===== config.mk =====
export PLATFORM = asap7
export DESIGN_NAME = mem_burst_ctrl_flat
export DESIGN_NICKNAME = d
export VERILOG_FILES = /design/src/rtl/mem_burst_pkg.sv /design/src/rtl/mem_burst_if.sv /design/src/rtl/mem_burst_fifo.sv /design/src/rtl/mem_burst_ctrl.sv /design/src/flat_wrapper.sv
export SDC_FILE = /design/constraint.sdc
export NUM_CORES = 1
export LEC_CHECK = 0
export BUFFER_PORTS_ARGS = -buffer_cell BUFx4_ASAP7_75t_R
export CORE_MARGIN = 1
export CORE_UTILIZATION = 40
export CORNER = BC
export DETAILED_ROUTE_END_ITERATION = 12
export HOLD_SLACK_MARGIN = 10.0
export PLACE_DENSITY = 0.64
export SYNTH_ARGS = -nofsm -noshare
export SYNTH_HDL_FRONTEND = slang
export SYNTH_SLANG_ARGS = --single-unit

===== constraint.sdc =====
# times in ps, capacitances in fF
create_clock -name clk_i -period 220 [get_ports clk_i]
set_input_delay 22 -clock clk_i [delete_from_list [all_inputs] [get_ports clk_i]]
set_output_delay 22 -clock clk_i [all_outputs]
set_load 2 [all_outputs]

===== src/rtl/mem_burst_pkg.sv =====
// mem_burst_pkg: state encoding and read FIFO sizing shared by the burst controller
package mem_burst_pkg;
  typedef enum logic [1:0] {IDLE, WRITE, READ, DRAIN} state_e;
  localparam int RD_FIFO_DEPTH = 4;
  localparam int CNT_W = $clog2(RD_FIFO_DEPTH) + 1;
endpackage


===== src/rtl/mem_burst_if.sv =====
// mem_burst_if: single-port memory bus between the burst controller and a memory
interface mem_burst_if #(
  parameter int AWIDTH = 8,
  parameter int DWIDTH = 8
) ();
  logic              wr;
  logic              rd;
  logic [AWIDTH-1:0] addr;
  logic [DWIDTH-1:0] data;
  logic [DWIDTH-1:0] rddata;
  logic              rddatavalid;
  modport master (output wr, rd, addr, data, input rddata, rddatavalid);
  modport slave (input wr, rd, addr, data, output rddata, rddatavalid);
endinterface


===== src/rtl/mem_burst_fifo.sv =====
// mem_burst_fifo: synchronous read-data FIFO with occupancy count
module mem_burst_fifo
  import mem_burst_pkg::*;
#(
  parameter int DWIDTH = 8
) (
  input  logic              clk_i,
  input  logic              rst_i,
  input  logic              push_i,
  input  logic [DWIDTH-1:0] din_i,
  input  logic              pop_i,
  output logic [DWIDTH-1:0] dout_o,
  output logic [CNT_W-1:0]  count_o
);
  localparam int PW = CNT_W - 1;
  logic [DWIDTH-1:0] buf_q [RD_FIFO_DEPTH];
  logic [DWIDTH-1:0] buf_d [RD_FIFO_DEPTH];
  logic [PW-1:0]     wp_q, wp_d, rp_q, rp_d;
  logic [CNT_W-1:0]  cnt_q, cnt_d;
  logic              do_push, do_pop;
  always_comb begin
    do_pop = pop_i && cnt_q != '0;
    do_push = push_i && (cnt_q != CNT_W'(RD_FIFO_DEPTH) || do_pop);
    buf_d = buf_q;
    if (do_push) buf_d[wp_q] = din_i;
    wp_d = wp_q + PW'(do_push);
    rp_d = rp_q + PW'(do_pop);
    cnt_d = cnt_q + CNT_W'(do_push) - CNT_W'(do_pop);
  end
  always_ff @(posedge clk_i) begin
    if (rst_i) begin
      wp_q <= '0;
      rp_q <= '0;
      cnt_q <= '0;
    end else begin
      wp_q <= wp_d;
      rp_q <= rp_d;
      cnt_q <= cnt_d;
    end
  end
  always_ff @(posedge clk_i) buf_q <= buf_d;
  assign dout_o = buf_q[rp_q];
  assign count_o = cnt_q;
endmodule


===== src/rtl/mem_burst_ctrl.sv =====
// mem_burst_ctrl: burst read/write controller with credit-limited reads into a small FIFO
module mem_burst_ctrl
  import mem_burst_pkg::*;
#(
  parameter int DWIDTH = 8,
  parameter int AWIDTH = 8,
  parameter int LWIDTH = 4
) (
  input  logic              clk_i,
  input  logic              rst_i,
  input  logic              cmd_valid_i,
  output logic              cmd_ready_o,
  input  logic              cmd_write_i,
  input  logic [AWIDTH-1:0] cmd_addr_i,
  input  logic [LWIDTH-1:0] cmd_len_i,
  input  logic              wdata_valid_i,
  output logic              wdata_ready_o,
  input  logic [DWIDTH-1:0] wdata_i,
  output logic              rdata_valid_o,
  input  logic              rdata_ready_i,
  output logic [DWIDTH-1:0] rdata_o,
  output logic              done_o,
  mem_burst_if.master       mem_if
);
  localparam int BW = LWIDTH + 1;
  state_e            state_q, state_d;
  logic [AWIDTH-1:0] addr_q, addr_d, maddr_q, maddr_d, cur_addr;
  logic [DWIDTH-1:0] mdata_q, mdata_d;
  logic [BW-1:0]     beats_q, beats_d, cur_beats;
  logic [CNT_W-1:0]  infl_q, infl_d, fifo_cnt;
  logic              wr_q, wr_d, rd_q, rd_d, wdone_q, wdone_d;
  logic              cmd_hs, credit, rd_go, wr_go, issue, last, ret, pop, rd_done;
  // Reads issue straight from IDLE so the first beat returns three cycles after the command
  always_comb begin
    cmd_hs = state_q == IDLE && cmd_valid_i;
    cur_addr = state_q == IDLE ? cmd_addr_i : addr_q;
    cur_beats = state_q == IDLE ? BW'(cmd_len_i) + BW'(1) : beats_q;
    last = cur_beats == BW'(1);
    credit = ({1'b0, infl_q} + {1'b0, fifo_cnt}) < (CNT_W + 1)'(RD_FIFO_DEPTH);
    ret = mem_if.rddatavalid && infl_q != '0;
    pop = rdata_ready_i && fifo_cnt != '0;
    rd_done = state_q == DRAIN && infl_q == '0 && fifo_cnt == CNT_W'(1) && rdata_ready_i;
    rd_go = ((cmd_hs && !cmd_write_i) || state_q == READ) && credit;
    wr_go = state_q == WRITE && wdata_valid_i;
    issue = rd_go || wr_go;
    state_d = state_q;
    unique case (state_q)
      IDLE:  if (cmd_hs) state_d = cmd_write_i ? WRITE : (rd_go && last) ? DRAIN : READ;
      WRITE: if (wr_go && last) state_d = IDLE;
      READ:  if (rd_go && last) state_d = DRAIN;
      DRAIN: if (rd_done) state_d = IDLE;
    endcase
    addr_d = issue ? cur_addr + AWIDTH'(1) : cmd_hs ? cmd_addr_i : addr_q;
    beats_d = issue ? cur_beats - BW'(1) : cmd_hs ? cur_beats : beats_q;
    maddr_d = issue ? cur_addr : maddr_q;
    mdata_d = wr_go ? wdata_i : '0;
    wr_d = wr_go;
    rd_d = rd_go;
    wdone_d = wr_go && last;
    infl_d = infl_q + CNT_W'(rd_go) - CNT_W'(ret);
  end
  always_ff @(posedge clk_i) begin
    if (rst_i) begin
      state_q <= IDLE;
      addr_q <= '0;
      beats_q <= '0;
      maddr_q <= '0;
      mdata_q <= '0;
      wr_q <= 1'b0;
      rd_q <= 1'b0;
      wdone_q <= 1'b0;
      infl_q <= '0;
    end else begin
      state_q <= state_d;
      addr_q <= addr_d;
      beats_q <= beats_d;
      maddr_q <= maddr_d;
      mdata_q <= mdata_d;
      wr_q <= wr_d;
      rd_q <= rd_d;
      wdone_q <= wdone_d;
      infl_q <= infl_d;
    end
  end
  mem_burst_fifo #(.DWIDTH(DWIDTH)) u_fifo (
    .clk_i   (clk_i),
    .rst_i   (rst_i),
    .push_i  (ret),
    .din_i   (mem_if.rddata),
    .pop_i   (pop),
    .dout_o  (rdata_o),
    .count_o (fifo_cnt)
  );
  assign cmd_ready_o = state_q == IDLE;
  assign wdata_ready_o = state_q == WRITE;
  assign rdata_valid_o = fifo_cnt != '0;
  assign done_o = !rst_i && (wdone_q || rd_done);
  assign mem_if.wr = wr_q;
  assign mem_if.rd = rd_q;
  assign mem_if.addr = maddr_q;
  assign mem_if.data = mdata_q;
endmodule


===== src/flat_wrapper.sv =====
// flat-port wrapper written by rule: the top's interface ports become plain ports
module mem_burst_ctrl_flat import mem_burst_pkg::*;
#(
  parameter int DWIDTH = 8,
  parameter int AWIDTH = 8,
  parameter int LWIDTH = 4
)
  (clk_i, rst_i, cmd_valid_i, cmd_ready_o, cmd_write_i, cmd_addr_i, cmd_len_i, wdata_valid_i, wdata_ready_o, wdata_i, rdata_valid_o, rdata_ready_i, rdata_o, done_o, mem_if_wr, mem_if_rd, mem_if_addr, mem_if_data, mem_if_rddata, mem_if_rddatavalid);
  mem_burst_if #(.AWIDTH(AWIDTH), .DWIDTH(DWIDTH)) mem_if_i ();
  input  logic clk_i;
  input  logic rst_i;
  input  logic cmd_valid_i;
  output logic cmd_ready_o;
  input  logic cmd_write_i;
  input  logic [AWIDTH-1:0] cmd_addr_i;
  input  logic [LWIDTH-1:0] cmd_len_i;
  input  logic wdata_valid_i;
  output logic wdata_ready_o;
  input  logic [DWIDTH-1:0] wdata_i;
  output logic rdata_valid_o;
  input  logic rdata_ready_i;
  output logic [DWIDTH-1:0] rdata_o;
  output logic done_o;
  output wire logic [$bits(mem_if_i.wr)-1:0] mem_if_wr;
  output wire logic [$bits(mem_if_i.rd)-1:0] mem_if_rd;
  output wire logic [$bits(mem_if_i.addr)-1:0] mem_if_addr;
  output wire logic [$bits(mem_if_i.data)-1:0] mem_if_data;
  input wire logic [$bits(mem_if_i.rddata)-1:0] mem_if_rddata;
  input wire logic [$bits(mem_if_i.rddatavalid)-1:0] mem_if_rddatavalid;
  assign mem_if_wr = mem_if_i.wr;
  assign mem_if_rd = mem_if_i.rd;
  assign mem_if_addr = mem_if_i.addr;
  assign mem_if_data = mem_if_i.data;
  assign mem_if_i.rddata = mem_if_rddata;
  assign mem_if_i.rddatavalid = mem_if_rddatavalid;
  mem_burst_ctrl #(.DWIDTH(DWIDTH), .AWIDTH(AWIDTH), .LWIDTH(LWIDTH)) u_core (.clk_i(clk_i), .rst_i(rst_i), .cmd_valid_i(cmd_valid_i), .cmd_ready_o(cmd_ready_o), .cmd_write_i(cmd_write_i), .cmd_addr_i(cmd_addr_i), .cmd_len_i(cmd_len_i), .wdata_valid_i(wdata_valid_i), .wdata_ready_o(wdata_ready_o), .wdata_i(wdata_i), .rdata_valid_o(rdata_valid_o), .rdata_ready_i(rdata_ready_i), .rdata_o(rdata_o), .done_o(done_o), .mem_if(mem_if_i));
endmodule

* After elaboration in Yosys (flattened, before gate mapping)
Index checks and enable logic that the tools add are counted. W data, S select, Z words.
Storage, ports and cells: flip-flop bits (word level) 76, output and inout port bits 30, bits of input ports 35
Operators by class: bitwise logic cells 3, multiplexer cells 19, add/subtract/negate cells 10, reductions and logical operators 28, eq/ne operators 10, magnitude comparators 4
Operators by type and width (number):
- $mux W8 | 6
- $bwmux W32 | 1
- $bmux W8 S2 | 1
- $demux W8 S2 | 1
- $logic_and A1 B1 Y1 | 15
- $mux W5 | 3
- $mux W2 | 5
- $add A8 B1 Y8 const B | 1
- $pmux W2 S4 | 1
- $add A3 B1 Y3 | 2
- $ge A3 B3 Y1 const B | 2
- $ne A2 B1 Y1 const B | 3
- $not A2 Y3 | 2
- $reduce_bool A3 Y1 | 2
- $sub A3 B1 Y3 | 2
- $add A4 B1 Y5 const B | 1
- $eq A5 B1 Y1 const B | 1
- $sub A5 B1 Y5 const B | 1
- $add A2 B1 Y2 | 2
- $add A3 B3 Y4 | 1
- $eq A2 B2 Y1 const B | 2
- $logic_or A1 B1 Y1 | 4
- $lt A4 B3 Y1 const B | 1
- $reduce_and A4 Y1 | 1
- 12 further kinds | 13

* Longest topological paths before layout
Gate-level depths: netlist (run 1).
depth in word-level cells 10, depth in mapped cells 10, depth with buffers taken out 9

* Modules after synthesis
From an unflattened synthesis (run 1), not the netlist that was laid out.
Unflattened totals: cells, all modules 477, area total of the unflattened synthesis 60.303 um^2
By module, submodules not included:
- mem_burst_ctrl | cells each 255, times used 1, area each 32.426 um^2, sequential area each 10.789 um^2
- mem_burst_fifo | cells each 222, times used 1, area each 27.877 um^2, sequential area each 11.372 um^2

* Worst setup path after synthesis (run 1)
No wires, ideal clock.
path type register to register, from reg u_core.u_fifo.cnt_q[1] (netlist: u_core.u_fifo.count_o[1]), to reg u_core.u_fifo.cnt_q[2] (netlist: u_core.u_fifo.count_o[2]), arrival time 225.5 ps, stages on the path, launching flop included 10, slack -20.5 ps, data required time 205.0 ps, cells stage by stage DFFHQNx1 NAND3x1 NAND2x1 AO21x1 AND2x2 NOR2x1 FAx1 XNOR2x2 XNOR2x2 AND2x2
On the way: longest elaborated chain between the ends 7, elaborated cells on any way between the ends 8, those cells by class add/sub: 2; eq/ne: 1; reduce/logical: 5
RTL lines:
- start: declaration | line mem_burst_fifo.sv:19 | logic [CNT_W-1:0] cnt_q, cnt_d;
- start signal: assignment | line mem_burst_fifo.sv:38 | cnt_q <= cnt_d;
- $reduce_bool A3 Y1 (*)
- via rdata_valid_o | line flat_wrapper.sv:20 | output logic rdata_valid_o;
- $logic_and A1 B1 Y1 | line mem_burst_ctrl.sv:41 | pop = rdata_ready_i && fifo_cnt != '0;
- $logic_and A1 B1 Y1 (*) | line mem_burst_fifo.sv:22 | do_pop = pop_i && cnt_q != '0;
- $logic_or A1 B1 Y1 | line mem_burst_fifo.sv:23 | do_push = push_i && (cnt_q != CNT_W'(RD_FIFO_DEPTH) || do_pop);
- $logic_and A1 B1 Y1 | line mem_burst_fifo.sv:23
- $add A3 B1 Y3 | line mem_burst_fifo.sv:28 | cnt_d = cnt_q + CNT_W'(do_push) - CNT_W'(do_pop);
- $sub A3 B1 Y3 (*) | line mem_burst_fifo.sv:28
The timed path passes the listed nets; every way through them passes the cells marked *. A chain may end at the register's enable or synchronous reset.

* Worst setup path in the final report (run 1)
from reg u_core.infl_q[0], to out done_o
On the way: longest elaborated chain between the ends 6
RTL lines:
- start: declaration | line mem_burst_ctrl.sv:30 | logic [CNT_W-1:0] infl_q, infl_d, fifo_cnt;
- start signal: assignment | line mem_burst_ctrl.sv:82 | infl_q <= infl_d;
- $logic_not A3 Y1 | line mem_burst_ctrl.sv:42 | rd_done = state_q == DRAIN && infl_q == '0 && fifo_cnt == CNT_W'(1) && rdata_ready_i;
- $logic_and A1 B1 Y1 (3 in series) | line mem_burst_ctrl.sv:42
- $logic_or A1 B1 Y1 | line mem_burst_ctrl.sv:97 | assign done_o = !rst_i && (wdone_q || rd_done);
- $logic_and A1 B1 Y1 | line mem_burst_ctrl.sv:97
- end: declaration | line flat_wrapper.sv:23 | output logic done_o;
Every way passes these cells.

==> results of run 1 <==
final cells by class:
type,count,area [um2],area share (%)
inverter,56,2.52,3.34
timing repair buffer,151,14.0,18.6
tap,88,2.57,3.40
clock buffer,14,2.70,3.57
clock inverter,2,0.437,0.580
sequential,76,22.2,29.4
multi-input combinational,300,31.0,41.1
through the flow:
| stage | util (%) | setup TNS, ps | setup slack [ps] | cells | power (W) |
|---|---|---|---|---|---|
| after CTS | 52.2 | -16.6 | -13.7 | 678 | 0.00273 |
| final | 53.0 | -13.2 | -10.5 | 687 | 0.00277 |
| after detailed placement | 47.5 | 0 | 0.748 | 617 | 0.00215 |
| after global routing | 53.0 | -27.3 | -17.2 | 687 | 0.00286 |
| after global placement | 47.5 | 0 | 3.69 | 617 | 0.00214 |
| after floorplan | - | -12.2 | -12.2 | 461 | 0.00190 |
critical path, cell delays in order, from the launching register on:
cell and delay, ps:
DFFHQNx1 41, BUFx3 17, AND3x1 20, AND5x2 25, INVx1 6, OR3x1 24, AOI21x1 11, BUFx4f 15
logic make-up after synthesis:
| group | count (synthesis) | share of synthesized area [%] |
|---|---|---|
| XOR/XNOR | 14 | 3.89 |
| flip-flops | 76 | 38.1 |
| adder cells (fa/ha/maj) | 3 | 0.928 |
| AND/OR/NAND/NOR | 150 | 23.6 |
| AO/OA/AOI/OAI | 133 | 24.0 |
| buffers and inverters | 85 | 9.51 |
state kept, by name, summed over array words and instances, names as in the netlist:
name and flops:
u_core.infl_q 3, u_core.mem_if.addr 8, u_core.mem_if.data 8, u_core.mem_if.wr 1, u_core.beats_q 5, u_core.u_fifo.wp_q 2
u_core.addr_q 8, u_core.u_fifo.rp_q 2, u_core.u_fifo.buf_q 32, u_core.u_fifo.count_o 3, u_core.mem_if.rd 1, u_core.wdone_q 1
u_core.state_q 2
metal layers:
| layer | up-vias | track usage, % |
|---|---|---|
| M6 | 0 | 0 |
| M5 | 0 | 2.81 |
| M3 | 231 | 14.3 |
| M2 | 2284 | 16.5 |
| M7 | - | 0 |
| M4 | 58 | 2.35 |
| M1 | 1788 | - |
power groups by stage:
stage                     Clock (W)  Combinational [W]  Sequential (W)
after floorplan                   0           0.000938        0.000959
after global placement            0            0.00118        0.000960
after detailed placement          0            0.00119        0.000962
after CTS                  0.000564            0.00122        0.000940
after global routing       0.000580            0.00134        0.000944
final                      0.000558            0.00128        0.000935
cells in the mapped netlist, drive strengths merged (3+ instances only):
master,count
XOR2,5
AO21,65
OR3,12
AOI21,10
OA211,26
OA21,13
AND2,22
BUF,29
OR2,6
XNOR2,9
NAND3,4
OAI21,5
INV,56
DFFHQN,76
NAND2,34
AND4,3
AND3,16
NOR2,49
AO221,3
worst paths after layout:
kind	startpoint	cells past startpoint	endpoint	slack (ps)
max	u_core.infl_q[0]$_SDFF_PP0_	7	done_o	-10
min	cmd_addr_i[0]	4	u_core.mem_if.addr[0]$_SDFFE_PP0P_	12
max reg2reg	u_core.infl_q[0]$_SDFF_PP0_	10	u_core.u_fifo.count_o[2]$_SDFF_PP0_	-3
min reg2reg	u_core.mem_if.addr[0]$_SDFFE_PP0P_	1	u_core.mem_if.addr[0]$_SDFFE_PP0P_	41
what timing repair did:
action / CTS / global route
hold buffers: 42 / 2
endpoints found under the setup margin: 2 / 7
pin swaps: 4 / 11
resized for setup: 3 / 7
cloned: 0 / 1
setup buffers: 3 / 6
endpoints found under the hold margin: 49 / 2
==> impl_metrics.csv, run 1 <==
group,metric,value,unit
status,status,"finished with violations",
status,violations,"negative setup slack",
clocking,clk_path_buf_depth,2,
grt,grt_pass1_wl,1870,um
power_and_ir_drop,peakVddDrop,8.30,mV
sta,period_share,105,%
logic_synthesis,synth_nets,498,
sta,worst_slack,-10.5,ps
power_and_ir_drop,power.share.combinational,46.2,%
clocking,cts_tree,"done",
hold_path,hp-class,"in -> reg",
sta,slew_headroom,74.7,%
sta,worst_pin_slew,80.9,ps
grt,grt_use_total,7.35,%
sta,rsz0062_at_grt,"yes",
detailed_routing,drcViolationCount,0,
detailed_routing,m3_length,551,um
detailed_routing,dr.max_layer_used,"M5",
critical_path,crit_arrival,208,ps
detailed_routing,firstDrtPassIters,3,
detailed_routing,vias_per_cell,6.35,
clocking,path_clk_slew,20,ps
grt,grt_max_degree,35,
clocking,cts_root_buf,"BUFx4",
placement,gp_congestion,0.526,
placement,dpl.hpwl,787,um
logic_synthesis,synth_area_leaders,"DFFHQNx1 (38%), AO21x1 (9.8%), NOR2x1 (7.4%)",
cells_and_area,mostFrequentLayoutCell,"DFFHQNx1",
detailed_routing,avgRoutedWirePerCell,1.69,um
clocking,clk_latency,49,ps
critical_path,cp.required,198,ps
sta,clock.fmax,4340,MHz
clocking,clock_sinks,76,
sta,hold_viol_final,0,
power_and_ir_drop,p_int,0.00189,W
detailed_routing,drt-total-wl,1160,um
power_and_ir_drop,switching_share,32.1,%
floorplanning,start_util,40.8,%
detailed_routing,route.m4.wl,84,um
cells_and_area,final_area,75.5,um2
floorplanning,die-area,198,um2
logic_synthesis,synth.top_cell.area_share,38.1,%
grt,grt_overflow,0,
logic_synthesis,yosys_most_used_dff,"DFFHQNx1",
critical_path,path_max_fanout,4,
sta,min_period,230,ps
detailed_routing,wl_m2,474,um
sta,clock-skew-final,2.98,ps
power_and_ir_drop,power_density,36800,mW/mm2
placement,port-buffer-count,64,
grt,grt_pass1_vias,4213,
logic_synthesis,netlist_area,58.1,um2
power_and_ir_drop,leakage,49.6,nW
detailed_routing,final_antenna_net_count,0,
power_and_ir_drop,switchingPower,0.000889,W
logic_synthesis,yosysSeqAreaShare,38.1,%
placement,place_area,67.6,um2
cells_and_area,area_growth,29.8,%
logic_synthesis,synth.distinct_cells,41,
flow_run,drv_cap,0,
clocking,cts_buffers,9,
logic_synthesis,synth_area_per_cell,0.126,um2
clocking,htree_levels,3,
critical_path,end_kind,"output port",
sta,whs,11.9,ps
detailed_routing,num_vias,4361,
cells_and_area,antennaDiodeCount,0,
sta,slew_violations,0,
logic_synthesis,async_flop_share,0,%
power_and_ir_drop,clock_power_share,20.1,%
floorplanning,num_rows,44,
logic_synthesis,postSynthCellCount,461,
logic_synthesis,post-synth-top-area-cell,"DFFHQNx1",
critical_path,path_class,"reg -> out",
detailed_routing,dr.first_iter.drc_count,110,
critical_path,worst_setup_path_start_kind,"flip-flop",
sta,setup_viol,2,
power_and_ir_drop,p_seq_share,33.7,%
cells_and_area,layout-drive-gt1-share,44.1,%
logic_synthesis,yosys_warnings,1,
cells_and_area,final_cell_mix,"DFFHQNx1 (72), BUFx4 (71), AO21x1 (65)",
floorplanning,die_w,14.1,um
cells_and_area,finalNetCount,631,
logic_synthesis,ys_seq_elements,76,
cells_and_area,nFillCells,753,
floorplanning,ios,65,
floorplanning,die-height,14.1,um
floorplanning,core,142,um2
Power figures use the tool's default switching activity.
==> run 2, diff against run 1 <==
--- a/config.mk
+++ b/config.mk
@@ -12,5 +12,5 @@
 export DETAILED_ROUTE_END_ITERATION = 12
 export HOLD_SLACK_MARGIN = 10.0
-export PLACE_DENSITY = 0.64
+export PLACE_DENSITY = 0.62
 export SYNTH_ARGS = -nofsm -noshare
 export SYNTH_HDL_FRONTEND = slang
==> constraint.sdc (replaced) <==
# times in ps, capacitances in fF
create_clock -name clk_i -period 270 [get_ports clk_i]
set_input_delay 27 -clock clk_i [delete_from_list [all_inputs] [get_ports clk_i]]
set_output_delay 27 -clock clk_i [all_outputs]
set_load 1 [all_outputs]
==> run 2 against run 1 <==
The run now ends clean. Critical path type unchanged. Final area is 6.7% lower. Clock-buffer cell count is 2 lower. Clock skew hardly changed. Core utilization is 3.5 points lower. Critical path depth is 3 lower.
==> impl_metrics.csv, run 2 (synthesized netlist as in run 1, its figures left out) <==
group,metric,value,unit
status,status,"completed",
clocking,cts_buffers,9,
detailed_routing,final_antenna_net_count,0,
cells_and_area,area_growth,21.1,%
critical_path,r2r_start,"u_core.infl_q[0]$_SDFF_PP0_",
power_and_ir_drop,switchingPower,0.000666,W
detailed_routing,avgRoutedWirePerCell,1.68,um
detailed_routing,drcViolationCount,0,
hold_path,hold_depth,4,
placement,port-buffer-count,64,
clocking,clk_latency,48,ps
detailed_routing,wl_m2,452,um
critical_path,path_max_fanout,9,
grt,grt_use_total,7.11,%
floorplanning,ios,65,
critical_path,end_kind,"output port",
clocking,cts.repair.resized,0,
floorplanning,die_w,14.1,um
floorplanning,die-area,198,um2
sta,period_share,90.5,%
placement,placed_cells,594,
detailed_routing,route.m4.wl,80,um
detailed_routing,vias_per_cell,6.30,
grt,grt_max_degree,29,
critical_path,cp.required,243,ps
sta,min_period,244,ps
cells_and_area,antennaDiodeCount,0,
clocking,clk_path_buf_depth,2,
floorplanning,core,142,um2
hold_path,hp-class,"in -> reg",
clocking,cts_root_buf,"BUFx4",
detailed_routing,firstDrtPassIters,3,
critical_path,r2r_cells,9,
sta,slew_violations,0,
sta,rsz0062_at_grt,"no",
clocking,cts_tree,"done",
critical_path,path_class,"reg -> out",
detailed_routing,dr.first_iter.drc_count,86,
grt,grt_overflow,0,
sta,hold_viol_final,0,
cells_and_area,regMostFlops,"u_core.u_fifo.buf_q",
power_and_ir_drop,power.share.combinational,43.6,%
cells_and_area,largest_reg_flops,32,
floorplanning,start_util,40.8,%
detailed_routing,m3_length,511,um
sta,slew_headroom,63.9,%
cells_and_area,mostFrequentLayoutCell,"DFFHQNx1",
cells_and_area,layoutNonFillerInstCount,649,
floorplanning,die-height,14.1,um
sta,setup_viol,0,
power_and_ir_drop,leakage,44.2,nW
clocking,path_clk_slew,20,ps
sta,fin_setup_tns,0,ps
grt,grt_pass1_vias,3881,
hold_path,hold_start,"cmd_len_i[3]",
critical_path,r2r_slack,37,ps
critical_path,worst_setup_path_start_kind,"flip-flop",
power_and_ir_drop,switching_share,32.6,%
cells_and_area,finalNetCount,593,
power_and_ir_drop,peakVddDrop,5.87,mV
clocking,clock_sinks,76,
sta,clock-skew-final,2.94,ps
detailed_routing,drt-total-wl,1090,um
cells_and_area,layout-drive-gt1-share,38.9,%
power_and_ir_drop,p_int,0.00138,W
sta,worst_pin_slew,115,ps
cells_and_area,final_cell_mix,"DFFHQNx1 (76), BUFx4 (73), AO21x1 (65)",
power_and_ir_drop,power_density,29100,mW/mm2
grt,grt_pass1_wl,1790,um
clocking,htree_levels,3,
placement,gp_congestion,0.531,
hold_path,worstHoldEndpoint,"u_core.wdone_q$_SDFF_PP0_",
flow_run,drv_cap,0,
critical_path,reg2reg_to,"u_core.u_fifo.count_o[2]$_SDFF_PP0_",
floorplanning,num_rows,44,
power_and_ir_drop,clock_power_share,18.8,%
critical_path,crit_arrival,217,ps
detailed_routing,num_vias,4091,
placement,dpl.hpwl,781,um
sta,clock.fmax,4090,MHz
power_and_ir_drop,p_seq_share,37.6,%
==> run 2: what timing repair did <==
action                                 in CTS  in global routing
endpoints found under the hold margin      48                  1
hold buffers                               38                  1
setup buffers                               0                  0
==> run 2: layer usage <==
layer / vias up / part of all wire, % / GRT usage [%]
M2: 2149 / 42 / 16.0
M3: 178 / 47 / 13.4
M7: - / 0 / 0
M6: 0 / 0 / 0
M5: 0 / 4.0 / 3.17
M1: 1715 / - / -
M4: 49 / 7.3 / 2.39
==> run 2: worst max path at each step <==
stage / start / slack (ps) / endpoint
after floorplan: u_core.infl_q[0]$_SDFF_PP0_ / 34 / u_core.u_fifo.count_o[2]$_SDFF_PP0_
after global placement: u_core.infl_q[0]$_SDFF_PP0_ / 37 / u_core.u_fifo.count_o[2]$_SDFF_PP0_
after detailed placement: u_core.infl_q[0]$_SDFF_PP0_ / 34 / u_core.u_fifo.count_o[2]$_SDFF_PP0_
after CTS: u_core.u_fifo.rp_q[1]$_SDFF_PP0_ / 22 / rdata_o[2]
after global routing: u_core.u_fifo.rp_q[1]$_SDFF_PP0_ / 14 / rdata_o[7]
final: u_core.u_fifo.rp_q[1]$_SDFF_PP0_ / 26 / rdata_o[7]
==> run 2: worst max-delay path: stages (launching register included) <==
cell      delay (ps)
DFFHQNx1          60
INVx1             33
OA211x2           40
AO21x1            16
BUFx4             18
==> run 2: final cells by class <==
cell class              instances  area [um2]
fillers                       734        72.0
multi-input cells             300        30.4
flip-flops and latches         76        22.2
repair buffers                113        10.3
well taps                      88        2.57
inverters                      56        2.52
clock buffers                  12        2.03
clock inverters                 4       0.394
==> run 2: metrics by stage <==
| step | area [um2] | total power, W | setup slack (ps) | hold slack, ps | utilization [%] |
|---|---|---|---|---|---|
| final | 70.4 | 0.00205 | 25.5 | 15.2 | 49.4 |
| after global routing | 70.4 | 0.00212 | 14.1 | 12.6 | 49.4 |
| after CTS | 70.3 | 0.00206 | 21.7 | 10.8 | 49.4 |
| after detailed placement | 65.2 | 0.00167 | 33.7 | 41.3 | 45.8 |
| after global placement | 65.2 | 0.00166 | 36.8 | 41.1 | 45.8 |
| after floorplan | 58.1 | 0.00151 | 34.1 | 30.0 | - |
==> run 2: power by group through the flow <==
| stage | Sequential (W) | Clock [W] | Combinational [W] |
|---|---|---|---|
| 6_report | 0.000770 | 0.000385 | 0.000891 |
| 3_5_place_dp | 0.000789 | 0 | 0.000881 |
| 2_1_floorplan | 0.000776 | 0 | 0.000737 |
| 3_3_place_gp | 0.000787 | 0 | 0.000875 |
| 4_1_cts | 0.000771 | 0.000392 | 0.000897 |
| 5_1_grt | 0.000778 | 0.000405 | 0.000936 |
==> run 3, diff against run 2 <==
CTS_CLUSTER_SIZE = 30   (was default)
GPL_TIMING_DRIVEN = 0   (was default)
==> run 3 against run 2 <==
Worst hold slack worse by 2.5 ps. Flip-flop and latch count stayed put. Highest routed layer unchanged. Register-to-register slack worse by 9 ps. Global-route usage is 0.68 points higher. Final cell count is 2.9% higher. Via count is 3.4% higher.
==> impl_metrics.csv, run 3 (synthesized netlist as in run 1, its figures left out) <==
group,metric,value,unit
detailed_routing,final_antenna_net_count,0,
clocking,htree_levels,3,
detailed_routing,drt-total-wl,1200,um
cells_and_area,nFillCells,750,
floorplanning,die_w,14.1,um
sta,hold_viol_final,0,
clocking,cts_root_buf,"BUFx4",
clocking,clock_sinks,76,
detailed_routing,vias_per_cell,6.34,
sta,setup_viol,0,
cells_and_area,regMostFlops,"u_core.u_fifo.buf_q",
cells_and_area,antennaDiodeCount,0,
clocking,cts.repair.resized,0,
placement,placed_cells,612,
sta,period_share,89.9,%
grt,grt_overflow,0,
detailed_routing,avgRoutedWirePerCell,1.80,um
sta,fin_setup_tns,0,ps
grt,grt_use_total,7.79,%
clocking,clk_path_buf_depth,2,
detailed_routing,num_vias,4232,
cells_and_area,mostFrequentLayoutCell,"DFFHQNx1",
grt,grt_pass1_vias,4134,
sta,worst_pin_slew,57.3,ps
placement,port-buffer-count,63,
sta,clock-skew-final,3.82,ps
clocking,cts_setup_buffers,0,
power_and_ir_drop,switching_share,32.4,%
clocking,cts_buffers,9,
power_and_ir_drop,p_int,0.00141,W
floorplanning,ios,65,
floorplanning,die-area,198,um2
power_and_ir_drop,p_seq_share,36.9,%
clocking,cts_tree,"done",
power_and_ir_drop,leakage,46.5,nW
cells_and_area,final_core_util,50.9,%
detailed_routing,dr.first_iter.drc_count,106,
status,status,"completed",
cells_and_area,largest_reg_flops,32,
floorplanning,die-height,14.1,um
power_and_ir_drop,power_density,28700,mW/mm2
cells_and_area,final_cell_mix,"DFFHQNx1 (76), BUFx4 (72), AO21x1 (65)",
sta,clock.fmax,4120,MHz
sta,rsz0062_at_grt,"no",
critical_path,crit_arrival,216,ps
critical_path,path_class,"reg -> out",
cells_and_area,finalNetCount,612,
critical_path,worst_setup_path_start_kind,"flip-flop",
grt,grt_max_degree,14,
hold_path,hold_depth,4,
sta,min_period,243,ps
hold_path,hp-class,"in -> reg",
detailed_routing,drcViolationCount,0,
floorplanning,core,142,um2
clocking,postCtsHoldBufs,40,
sta,whs,12.7,ps
placement,dpl.hpwl,856,um
power_and_ir_drop,peakVddDrop,5.52,mV
clocking,path_clk_slew,20,ps
flow_run,drv_cap,0,
floorplanning,start_util,40.8,%
cells_and_area,layout-drive-gt1-share,40.9,%
power_and_ir_drop,switchingPower,0.000673,W
cells_and_area,layoutNonFillerInstCount,668,
critical_path,end_kind,"output port",
sta,slew_headroom,82.1,%
sta,slew_violations,0,
cells_and_area,area_growth,24.6,%
power_and_ir_drop,clock_power_share,18.4,%
critical_path,path_max_fanout,5,
critical_path,r2r_cells,10,
placement,gp_congestion,0.539,
grt,grt_pass1_wl,1930,um
power_and_ir_drop,power.share.combinational,44.7,%
clocking,clk_latency,49,ps
critical_path,cp.required,243,ps
detailed_routing,firstDrtPassIters,3,
floorplanning,num_rows,44,
==> run 3: cell count changes in the layout (fill, tap and decap cells not counted), sizes merged <==
cell  change
BUF      +21
INV       -2
==> run 3: power groups by stage <==
stage                     combinational (W)  sequential (W)  clock [W]
final                              0.000931        0.000768   0.000382
after CTS                          0.000936        0.000769   0.000388
after floorplan                    0.000737        0.000776          0
after global placement             0.000913        0.000785          0
after detailed placement           0.000920        0.000786          0
after global routing               0.000975        0.000776   0.000399
==> run 3: cell type report <==
cell class	count	area, um2	area share, %
clock buffer	14	2.17	3.00
inverter	56	2.52	3.48
buffer	29	3.00	4.15
timing repair buffer	103	9.35	12.9
sequential	76	22.2	30.6
multi-input combinational	300	30.4	42.0
clock inverter	2	0.219	0.302
tap	88	2.57	3.54
==> run 3: worst max-delay path, cell delays in order (launching register included) <==
cell and delay, ps:
DFFHQNx1 51, AND3x1 22, AND5x1 34, INVx1 7
OR3x1 22, AOI21x1 10, BUFx4 20
==> run 3: path summary, 6_finish.rpt <==
path / from / end / slack, ps
worst max-delay path: u_core.infl_q[0]$_SDFF_PP0_ / done_o / 27
worst max register to register: u_core.infl_q[1]$_SDFF_PP0_ / u_core.u_fifo.count_o[2]$_SDFF_PP0_ / 28
worst min-delay path: cmd_addr_i[7] / u_core.addr_q[7]$_SDFFE_PP0P_ / 13
worst min register to register: u_core.mem_if.addr[0]$_SDFFE_PP0P_ / u_core.mem_if.addr[0]$_SDFFE_PP0P_ / 40
==> run 3: metal layers <==
layer	track usage [%]	vias up	wire length, um
M7	0	-	0
M6	0	0	0
M5	2.49	0	39
M4	3.08	48	103
M3	15.9	195	605
M2	16.4	2237	452
M1	-	1752	-
==> run 3: per-stage QoR <==
step / power, W / setup slack (ps) / area (um2)
floorplan: 0.00151 / 34.1 / 58.1
global placement: 0.00170 / 26.1 / 67.1
detailed placement: 0.00171 / 25.5 / 67.1
CTS: 0.00209 / 24.1 / 72.4
global route: 0.00215 / 17.7 / 72.4
finish: 0.00208 / 27.2 / 72.4
